--- src/rtl/rca_seq_pkg.sv ---
// Shared definitions for the sequential ripple-carry adder controller.
package rca_seq_pkg;

  // Width of the shared ripple-carry slice, in bits.
  localparam int SLICE_W = 4;

  // Controller states. The fourth encoding (2'd3) is never entered and
  // falls back to IDLE in the next-state logic.
  typedef enum logic [1:0] {
    ST_IDLE = 2'd0,
    ST_RUN  = 2'd1,
    ST_DONE = 2'd2
  } state_t;

  // Width of a counter that indexes nslice slice passes (never below 1 bit).
  function automatic int idx_width(input int nslice);
    return (nslice > 1) ? $clog2(nslice) : 1;
  endfunction

endpackage

--- src/rtl/rca4_slice.sv ---
// Purely combinational 4-bit ripple-carry adder made of four full-adder cells.
module rca4_slice (
  input  logic [3:0] a,
  input  logic [3:0] b,
  input  logic       cin,
  output logic [3:0] s,
  output logic       cout
);

  logic [4:0] c_s;

  assign c_s[0] = cin;

  for (genvar i = 0; i < 4; i++) begin : g_fa
    // Full-adder cell i: sum bit and carry to the next cell.
    assign s[i]       = a[i] ^ b[i] ^ c_s[i];
    assign c_s[i + 1] = (a[i] & b[i]) | (c_s[i] & (a[i] ^ b[i]));
  end

  assign cout = c_s[4];

endmodule

--- src/rtl/rca_seq_ctrl.sv ---
// Multi-cycle WIDTH-bit adder: one shared 4-bit slice is stepped LSB-first,
// one nibble per cycle, with the inter-nibble carry kept in a flop.
module rca_seq_ctrl
  import rca_seq_pkg::*;
#(
  parameter int WIDTH = 16
) (
  input  logic             clk,
  input  logic             rst_n,
  input  logic             in_valid,
  output logic             in_ready,
  input  logic [WIDTH-1:0] in_a,
  input  logic [WIDTH-1:0] in_b,
  input  logic             in_cin,
  output logic             out_valid,
  input  logic             out_ready,
  output logic [WIDTH-1:0] out_sum,
  output logic             out_cout,
  output logic             busy
);

  localparam int NSLICE = WIDTH / SLICE_W;
  localparam int IDXW   = idx_width(NSLICE);
  localparam logic [IDXW-1:0] LAST_IDX = IDXW'(NSLICE - 1);

  if ((WIDTH % SLICE_W) != 0 || WIDTH < SLICE_W) begin : g_width_check
    $error("rca_seq_ctrl: WIDTH must be a positive multiple of 4");
  end

  state_t            state_r;
  state_t            state_nx_s;
  logic [IDXW-1:0]   idx_r;
  logic              carry_r;
  logic [WIDTH-1:0]  a_r;
  logic [WIDTH-1:0]  b_r;
  logic [WIDTH-1:0]  sum_r;
  logic              cout_r;
  logic              valid_r;

  logic              accept_s;
  logic              step_s;
  logic              last_s;
  logic              consume_s;

  logic [SLICE_W-1:0] slice_a_s;
  logic [SLICE_W-1:0] slice_b_s;
  logic [SLICE_W-1:0] slice_sum_s;
  logic               slice_cout_s;

  // Current nibble of each operand feeds the shared slice.
  assign slice_a_s = a_r[SLICE_W*idx_r +: SLICE_W];
  assign slice_b_s = b_r[SLICE_W*idx_r +: SLICE_W];

  rca4_slice u_slice (
    .a    (slice_a_s),
    .b    (slice_b_s),
    .cin  (carry_r),
    .s    (slice_sum_s),
    .cout (slice_cout_s)
  );

  // Next-state decode and per-cycle control strobes.
  always_comb begin
    state_nx_s = state_r;
    accept_s   = 1'b0;
    step_s     = 1'b0;
    last_s     = 1'b0;
    consume_s  = 1'b0;
    case (state_r)
      ST_IDLE: begin
        if (in_valid) begin
          accept_s   = 1'b1;
          state_nx_s = ST_RUN;
        end else begin
          state_nx_s = ST_IDLE;
        end
      end
      ST_RUN: begin
        step_s = 1'b1;
        if (idx_r == LAST_IDX) begin
          last_s     = 1'b1;
          state_nx_s = ST_DONE;
        end else begin
          state_nx_s = ST_RUN;
        end
      end
      ST_DONE: begin
        if (out_ready) begin
          consume_s  = 1'b1;
          state_nx_s = ST_IDLE;
        end else begin
          state_nx_s = ST_DONE;
        end
      end
      default: begin
        state_nx_s = ST_IDLE;
      end
    endcase
  end

  // State register with synchronous active-low reset.
  always_ff @(posedge clk) begin
    if (!rst_n) begin
      state_r <= ST_IDLE;
    end else begin
      state_r <= state_nx_s;
    end
  end

  // Operand capture, slice sequencing, carry flop and result registers.
  always_ff @(posedge clk) begin
    if (!rst_n) begin
      a_r     <= '0;
      b_r     <= '0;
      idx_r   <= '0;
      carry_r <= 1'b0;
      sum_r   <= '0;
      cout_r  <= 1'b0;
      valid_r <= 1'b0;
    end else begin
      if (accept_s) begin
        a_r     <= in_a;
        b_r     <= in_b;
        carry_r <= in_cin;
        idx_r   <= '0;
      end
      if (step_s) begin
        sum_r[SLICE_W*idx_r +: SLICE_W] <= slice_sum_s;
        carry_r                         <= slice_cout_s;
        idx_r                           <= idx_r + 1'b1;
      end
      if (last_s) begin
        cout_r  <= slice_cout_s;
        valid_r <= 1'b1;
      end
      if (consume_s) begin
        valid_r <= 1'b0;
      end
    end
  end

  assign in_ready  = (state_r == ST_IDLE);
  assign busy      = (state_r == ST_RUN) || (state_r == ST_DONE);
  assign out_valid = valid_r;
  assign out_sum   = sum_r;
  assign out_cout  = cout_r;

endmodule

--- config.mk ---
export PLATFORM = ihp-sg13g2
export DESIGN_NAME = rca_seq_ctrl
export DESIGN_NICKNAME = d
export VERILOG_FILES = /design/src/rtl/rca_seq_pkg.sv /design/src/rtl/rca4_slice.sv /design/src/rtl/rca_seq_ctrl.sv
export SDC_FILE = /design/constraint.sdc
export NUM_CORES = 1
export LEC_CHECK = 0
export BUFFER_PORTS_ARGS = -buffer_cell sg13g2_buf_2
export CAP_MARGIN = 10
export CORE_MARGIN = 24
export CORE_UTILIZATION = 45
export DETAILED_ROUTE_END_ITERATION = 16
export PLACE_DENSITY_LB_ADDON = 0.3
export SYNTH_ARGS = -nofsm -noshare
export SYNTH_HDL_FRONTEND = slang
export SYNTH_SLANG_ARGS = --single-unit
export TNS_END_PERCENT = 20
--- constraint.sdc ---
create_clock -name clk -period 2 [get_ports clk]
set_clock_uncertainty 0.2 [all_clocks]
set_input_delay 0 -clock clk [delete_from_list [all_inputs] [get_ports clk]]
set_output_delay 0 -clock clk [all_outputs]
set_load 0.02 [all_outputs]
==> results summary, run 1 <==
The count of vias placed by the detailed router is 2470. The setup TNS is 0 ps. In the post-synthesis netlist, the biggest area contributors are sg13g2_dfrbpq_1, sg13g2_nand2_1, sg13g2_a21oi_1. The placed standard-cell area came out at 5960 sq um. The max-cap violation count came out at 0. After detailed routing, the number of remaining DRC violations is 0. The number of antenna violations at the first check in global routing is 0. The maximum fanout along the worst path came out at 8. The share of synthesized area in the top cell type comes to 0.528.

The worst pin sits at a relative slew slack of 0.884. sg13g2_dfrbpq_1 takes more of the synthesized area than any other cell. The internal power component came out at 0.00185 W. STA classifies the critical path startpoint as a flop.

The mapped cell area is 5100 sq um. The final hold slack came out at 95.0 ps. The clock transition at the registers of the reported paths came out at 50 ps.

The average wire per cell in the routed design is 22.5 microns. The largest incremental delay on the critical path came out at 380 ps. Of the synthesized area, sequential elements account for 0.528. The hold violation count in the final report was 0. Wires add up to 10400 microns. The number of tapcells came out at 0.

The initial utilization of the core area, before any placement, comes to 0.471. The finished cells cover 6770 sq um. The setup path with the least slack is of type reg -> reg.

The TritonCTS clock tree is built. The register bit count reported by yosys came out at 55. The dominant cell type by count on the critical path is sg13g2_nand2_1. The number of vias per cell after detailed routing came out at 5.36. For this run, the number of Yosys warnings is 1. The top cell types in the final layout, fill and taps aside, are sg13g2_nand2_1, sg13g2_buf_2, sg13g2_dfrbpq_1, sg13g2_tiehi, sg13g2_a21oi_1. The number of setup violations in the final report came out at 0. The layout net count is 499. The insertion delay of the later-clocked pin in the worst-skew pair is 230 ps.

In this run the worst hold path is classified as in -> reg. The post-synthesis cell type count came out at 32. Of the cells placed in the final design, the portion with a size suffix greater than 1 is 0.152.

Routability-driven placement finished with a final weighted congestion of 0.520. Among all flip-flop cells after synthesis, the most frequent one is sg13g2_dfrbpq_1. The worst endpoint required time came out at 1920 ps. The number of placement rows came out at 27. Leaving out fill and tap cells, the most frequent cell in the layout is sg13g2_nand2_1. The post-DP HPWL is 7880 microns. The first-pass GRT wire length is 16600 microns. The full die area is 23900 sq um. The area of the core is 10800 sq um. The net switching share of the total power came out at 0.173.

In the finished design, the share of the clock period the worst path needs comes to 0.893. The global routing usage summed across all routing layers is 0.0613. Of the total power, the clock network draws 0.178. The net switching component of the power came out at 0.000385 W.

Clock tree synthesis selected as its root buffer the cell sg13g2_buf_4. The power per unit of standard cell area is 330 nW/um^2. IR analysis of the VDD net gives a maximum drop of 5.40 mV.

The final global-route overflow total came out at 0. The max-fanout violation count is 0. The area growth from synthesis to layout came out at 32.7%. The port buffer count is 56. The critical path endpoint category is a flop. The die outline width is 154 microns. The cell count of the worst hold path came out at 3. For this run, the top clock speed supported by timing is 0.560 GHz. The signal on the critical path passes through nor2_1, nand2_1, inv_2, buf_1, nand2_1, a21oi_1, dlygate4sd3_1. Setup repair after global routing left no endpoint under its margin. Data on the critical path arrives at its endpoint at 1700 ps. The buffer depth of the longest clock path came out at 2. The static leakage power came out at 293 nW.

The shortest period the worst path allows came out at 1790 ps. The post-synthesis cell count came out at 292. The clock drives 55 sinks. The total CTS buffers came out at 9. The slew at the pin closest to its max-slew limit is 290 ps.

During I/O placement, the number of pins put on the boundary was 57. The run finished with clean final reports. The first detailed-routing pass ran for 4 iterations.

The die extent in y is 154 microns. The number of H-tree levels is 3. The total inserted antenna cells is 0. The logic gate share of total power is 0.121.

After the first detailed-routing iteration, the DRC count stood at 101. The depth of the most critical reg-to-reg path is 7. The via count of the first global-routing pass is 2588. The number of antenna-violating nets in the routed design came out at 0. Among all stages on the critical path, the largest delay is contributed by sg13g2_dlygate4sd3_1.

The share of total power dissipated in sequential elements is 0.701. The number of max-slew violations in the final report came out at 0. Entering global routing, the biggest net connects 9 pins. The mean instance size in the synthesized netlist is 17.5 sq um.
## power by group through the flow
stage | logic (W) | registers, W | clock network (W)
detailed placement | 0.000218 | 0.00159 | 0
floorplan | 0.000155 | 0.00158 | 0
global route | 0.000298 | 0.00157 | 0.000456
CTS | 0.000266 | 0.00156 | 0.000412
finish | 0.000270 | 0.00156 | 0.000398
global placement | 0.000213 | 0.00159 | 0
## what timing repair did
| action | in CTS | in global routing |
|---|---|---|
| gates resized for setup | 0 | 1 |
| setup buffers | 0 | 0 |
| hold buffers | 41 | 0 |
| endpoints found under the setup margin | 0 | 1 |
| hold endpoints to repair | 46 | 0 |
## critical path: cells and delay by family, from the launching register on
family | cells | cell delay (ps)
buf+inv | 3 | 680
simple gates | 3 | 460
flops | 1 | 230
compound gates | 1 | 100
## metal layers
metal   wire (microns)  vias up  GRT usage
Metal2            5700     1085      0.158
Metal5               0        -          0
Metal3            4410       45     0.0945
Metal4             252        0   0.000573
Metal1               -     1340          -
## sequential cells by signal, indices dropped and copies added (netlist names)
register and flops:
out_sum 16, state_r 2, idx_r 2, out_cout 1, b_r 16, a_r 16
carry_r 1, out_valid 1
## layout make-up
cell class | count | area [sq um]
Clock buffer | 9 | 131
Clock inverter | 1 | 5.44
Fill cell | 550 | 4060
Inverter | 5 | 29.0
Multi-Input combinational cell | 213 | 2140
Sequential cell | 55 | 2690
Tie cell | 55 | 399
Timing Repair Buffer | 123 | 1370
## synthesized netlist by cell type (2+ instances only)
library cell      n
sg13g2_nand2_1   73
sg13g2_dfrbpq_1  55
sg13g2_a21oi_1   48
sg13g2_nor2_1    14
sg13g2_buf_1     13
sg13g2_nand3_1   10
sg13g2_o21ai_1    9
sg13g2_mux4_1     8
sg13g2_nand4_1    8
sg13g2_xnor2_1    7
sg13g2_and2_1     5
sg13g2_inv_1      5
sg13g2_nor2b_1    5
sg13g2_or2_1      4
sg13g2_a221oi_1   3
sg13g2_and3_1     3
sg13g2_nand2b_1   3
sg13g2_nand3b_1   3
sg13g2_buf_16     2
sg13g2_nor3_1     2
## stage by stage
| step | utilization | worst slack, ps | cells | power (W) |
|---|---|---|---|---|
| after floorplan | - | 554 | 346 | 0.00174 |
| after global placement | 0.550 | 341 | 410 | 0.00180 |
| after detailed placement | 0.550 | 270 | 410 | 0.00180 |
| after CTS | 0.625 | 169 | 461 | 0.00224 |
| after global routing | 0.625 | 82.6 | 461 | 0.00232 |
| final | 0.625 | 214 | 461 | 0.00223 |
## worst paths after layout
check	to	slack, ps	startpoint
max	b_r[11]$_SDFFE_PN0P_	210	state_r[1]$_SDFF_PN0_
min	out_valid$_SDFFE_PP0P_	90	out_ready
max reg2reg	b_r[11]$_SDFFE_PN0P_	210	state_r[1]$_SDFF_PN0_
min reg2reg	out_cout$_SDFFE_PN0P_	90	out_cout$_SDFFE_PN0P_
## logic make-up after synthesis
kind of cell | count (synthesis) | synth area share
flip-flops | 55 | 0.528
other | 1 | 0.00142
multiplexers | 9 | 0.0633
AO/OA/AOI/OAI | 62 | 0.115
XOR/XNOR | 8 | 0.0228
AND/OR/NAND/NOR | 134 | 0.219
buffers and inverters | 23 | 0.0509
(Power assumes the default switching activity.)
==> run 2: changes to the inputs <==
--- a/config.mk
+++ b/config.mk
@@ -5,6 +5,7 @@
 export SDC_FILE = /design/constraint.sdc
 export NUM_CORES = 1
 export LEC_CHECK = 0
+export ABC_AREA = 1
 export BUFFER_PORTS_ARGS = -buffer_cell sg13g2_buf_2
 export CAP_MARGIN = 10
 export CORE_MARGIN = 24
==> run 2 against run 1 <==
Register-to-register slack better by 100 ps. Cell area decreased by 3.1%. Via count shrank 3.6%. Count of clock-buffer cells in the layout is the same. Flip-flop and latch count stayed put. Power increased by 1.5%. Utilization is 1.8 points higher. Clock power fell by 1%. Sequential power about the same. Non-clock buffer count fell by 3. Combinational power increased by 4%.
==> results summary, run 2 <==
The critical path launch point type is a flop. The share of the clock period used by the worst path came out at 0.842 (-0.0511). The port buffer count came to 56 (unchanged). The average wire per cell in the routed design came out at 21.3 microns (-5.2%). The highest layer touched by signal routing is Metal4. The global routing usage summed across all routing layers is 0.0603 (-0.00107). The most frequent standard cell in the layout excluding fill and tap cells is sg13g2_buf_2.

The total CTS buffers is 9 (unchanged). The number of H-tree levels is 3 (unchanged). The most instantiated flip-flop cell in the synthesis netlist is sg13g2_dfrbpq_1. The sequential share of the synthesized area came out at 0.556 (+0.0279). By area, the combinational part of the netlist is dominated by compound AO/OA/AOI/OAI gates. The Metal3 layer wire length in the routed design was 4250 microns (-3.7%). The post-synthesis cell count came to 307 (+5.1%). The maximum fanout along the worst path is 7 (-1). The startpoint identified for the worst hold timing path is b_r[12]$_SDFFE_PN0P_. The full die area came out at 23000 sq um (-3.5%). The mapped cell area came out at 4840 sq um (-5.0%). The depth of the most critical reg-to-reg path was 12 (+5).

The buffer count from post-CTS setup fixing came to 0 (unchanged). The TritonCTS sink count came to 55 (unchanged). The kind of cell with the highest combined delay along the critical path is simple AND/OR/NAND/NOR gates.

The number of placement rows is 26 (-3.7%). The top-area cell type share of the netlist area is 0.556 (+0.0279). The number of antenna-violating nets in the routed design is 0 (unchanged). The most critical setup path has its startpoint at idx_r[0]$_SDFFE_PN0P_. The register bit count reported by yosys came out at 55 (unchanged). The mean instance size in the synthesized netlist is 15.8 sq um (-9.7%). The placed standard-cell area came to 5730 sq um (-3.8%).

The max-fanout violation count is 0 (unchanged). The die extent in y is 152 microns (-1.8%). Setup repair after global routing left no endpoint under its margin. The library cell with the largest summed area after synthesis is sg13g2_dfrbpq_1. The area of all placed cells without fillers is 6560 sq um (-3.1%).

The setup TNS was 0 ps (unchanged). The first-pass GRT wire length is 15800 microns (-4.6%). The routed length on Metal2 came out at 5690 microns (-0.12%). The I/O pin total is 57 (unchanged).

The worst endpoint required time came out at 1910 ps (about the same). The cell at the slowest stage of the critical path is sg13g2_dfrbpq_1. The routed length on Metal4 is 178 microns (-29%). The post-DP HPWL is 7610 microns (-3.4%).

The post-cts hold buffer count came out at 42 (+2.4%). Walking the worst path, the cells encountered are nor2_2, buf_1, nand2_1, o21ai_1, nor2_1, nand2_2, nand2_2, o21ai_1, nand2_1, nand2_2, xnor2_1, a21oi_1. The sequential cell area is 2690 sq um (unchanged). The critical path class is reg -> reg.

The total inserted antenna cells is 0 (unchanged). The min-delay analysis places its worst path in the category reg -> reg. The weighted congestion at the end of routability-driven global placement is 0.507 (-2.7%). The initial core utilization is 0.475 (+0.00434).

The data arrival at the endpoint of the critical path is 1600 ps (-100 ps). The static leakage power is 265 nW (-9.6%). In the layout the commonest cells are sg13g2_buf_2, sg13g2_a21oi_1, sg13g2_dfrbpq_1, sg13g2_tiehi, sg13g2_o21ai_1. The share of the synthesized area in compound gates (AO/OA/AOI/OAI) came out at 0.224 (+0.109). The layout cell share with drive strength beyond 1 came out at 0.166 (+0.0145). Sorting the synthesized cells by area gives the leading types as sg13g2_dfrbpq_1, sg13g2_a21oi_1, sg13g2_o21ai_1. The power per unit of standard cell area came out at 346 nW/um^2 (+4.7%). The clock root buffer master is sg13g2_buf_4. The post-synthesis cell type count was 24 (-25%).

The yosys synthesis warning count is 1 (unchanged). The die outline width was 152 microns (-1.8%). The fraction of synthesized cell area in xor and xnor cells is 0.0180 (-0.00479). The endpoint identified for the worst register-to-register timing path is out_sum[7]$_SDFFE_PN0P_. The endpoint of the most critical setup path is out_sum[7]$_SDFFE_PN0P_.

The flow ran to the end, and the final reports show no timing, DRC or antenna violations. The area of the core came out at 10200 sq um (-5.9%). The count of vias placed by the detailed router came out at 2380 (-3.6%). The DRC violation count after routing is 0 (unchanged). The dominant cell type by count on the critical path is sg13g2_nand2_2.

The maximum VDD drop came to 4.39 mV (-19%). The largest incremental delay on the critical path is 260 ps (-120 ps). The register-to-register setup slack is 320 ps (+100 ps). The insertion delay of the later-clocked pin in the worst-skew pair was 240 ps (about the same). The fill cell instance count of the final layout was 528 (-4.0%). The share of cell area taken by muxes after synthesis is 0 (-0.0633). STA classifies the critical path endpoint as a flop. The layout net count was 513 (+2.8%).

The largest net degree at the start of global routing was 9 (unchanged). The number of max-slew violations in the final report came to 0 (unchanged). The number of antenna violations at the first check in global routing came out at 0 (unchanged). The final cell utilization of the core was 0.643 (+0.0184). The number of setup violations in the final report came to 0 (unchanged). The highest achievable clock rate is 0.594 GHz (+6.1%). The number of tapcells came out at 0 (unchanged). The number of design-rule violations left by the first detailed-router iteration is 109 (+7.9%).

The area of the multi-input gates came out at 1720 sq um (-20%). The slew at the pin closest to its max-slew limit was 324 ps (+33.6 ps). The final global-route overflow total came to 0 (unchanged). The clock transition at the registers of the reported paths came to 50 ps (about the same).

The simple logic cell fraction of the synthesized area came out at 0.113 (-0.106). The max-cap violation count is 0 (unchanged). The startpoint identified for the worst register-to-register timing path is idx_r[0]$_SDFFE_PN0P_.

The cell depth of the worst setup path came to 12 (+5). The hold violation count in the final report is 0 (unchanged). The relative slew slack came to 0.871 (-0.0134). The number of vias per cell after detailed routing was 5.01 (-6.5%). By count the netlist is led by sg13g2_a21oi_1, sg13g2_dfrbpq_1, sg13g2_o21ai_1. The overall routed net length came out at 10100 microns (-2.3%). Relative to the synthesized area, the layout overhead comes to 35.3%. The buffer depth of the longest clock path is 2 (unchanged). The number of detailed-routing iterations run before antenna repair is 4 (unchanged). The post-CTS resize count is 0 (unchanged).

The count of buffering cells on the critical path with inverters included came out at 1 (-2). The shortest period the worst path allows is 1680 ps (-102 ps). The TritonCTS clock tree is built. The via count of the first global-routing pass is 2464 (-4.8%).
-- run 2: worst min path at each step --
stage / endpoint / slack, ps / cells past startpoint
2_1_floorplan: out_valid$_SDFFE_PP0P_ / -130 / 1
3_3_place_gp: out_valid$_SDFFE_PP0P_ / -60 / 2
3_5_place_dp: out_valid$_SDFFE_PP0P_ / -50 / 2
4_1_cts: b_r[6]$_SDFFE_PN0P_ / 100 / 2
5_1_grt: out_sum[13]$_SDFFE_PN0P_ / 100 / 4
6_report: b_r[12]$_SDFFE_PN0P_ / 90 / 2
-- run 2: per-layer routing --
layer,GRT usage,vias to the layer above
Metal1,-,1342
Metal2,0.157,1007
Metal5,0,-
Metal3,0.0914,31
Metal4,0,0
-- run 2: cell families after synthesis --
| group | Yosys count |
|---|---|
| flops | 55 |
| compound gates | 117 |
| other cells | 1 |
| xor+xnor | 6 |
| simple gates | 67 |
| buf+inv | 61 |
-- run 2: worst reg2reg max path: stages, from the launching register on --
cell and delay (ps):
sg13g2_dfrbpq_1 260, sg13g2_nor2_2 170, sg13g2_buf_1 130, sg13g2_nand2_1 60
sg13g2_o21ai_1 60, sg13g2_nor2_1 70, sg13g2_nand2_2 40, sg13g2_nand2_2 60
sg13g2_o21ai_1 140, sg13g2_nand2_1 90, sg13g2_nand2_2 50, sg13g2_xnor2_1 150
sg13g2_a21oi_1 100
-- run 2: area by class of cell --
cell class                 instances  share of cell area
clock buffer                       9              0.0199
clock inverter                     1            0.000830
inverter                          45              0.0387
multi-input combinational        190               0.262
sequential                        55               0.411
tie                               55              0.0609
timing repair buffer             120               0.206
-- run 2: per-stage QoR --
stage	hold WS (ps)	power, W	setup WS, ps	std cells
floorplan	-128	0.00176	557	361
global placement	-59.1	0.00183	382	423
detailed placement	-50.3	0.00184	341	423
CTS	95.6	0.00228	307	475
global route	103	0.00236	177	475
finish	93.7	0.00227	316	475
-- run 2: power breakdown --
group	internal, W	switching [W]
combinational	0.000128	0.000153
sequential	0.00156	0.0000269
clock	0.000168	0.000227
total	0.00186	0.000406
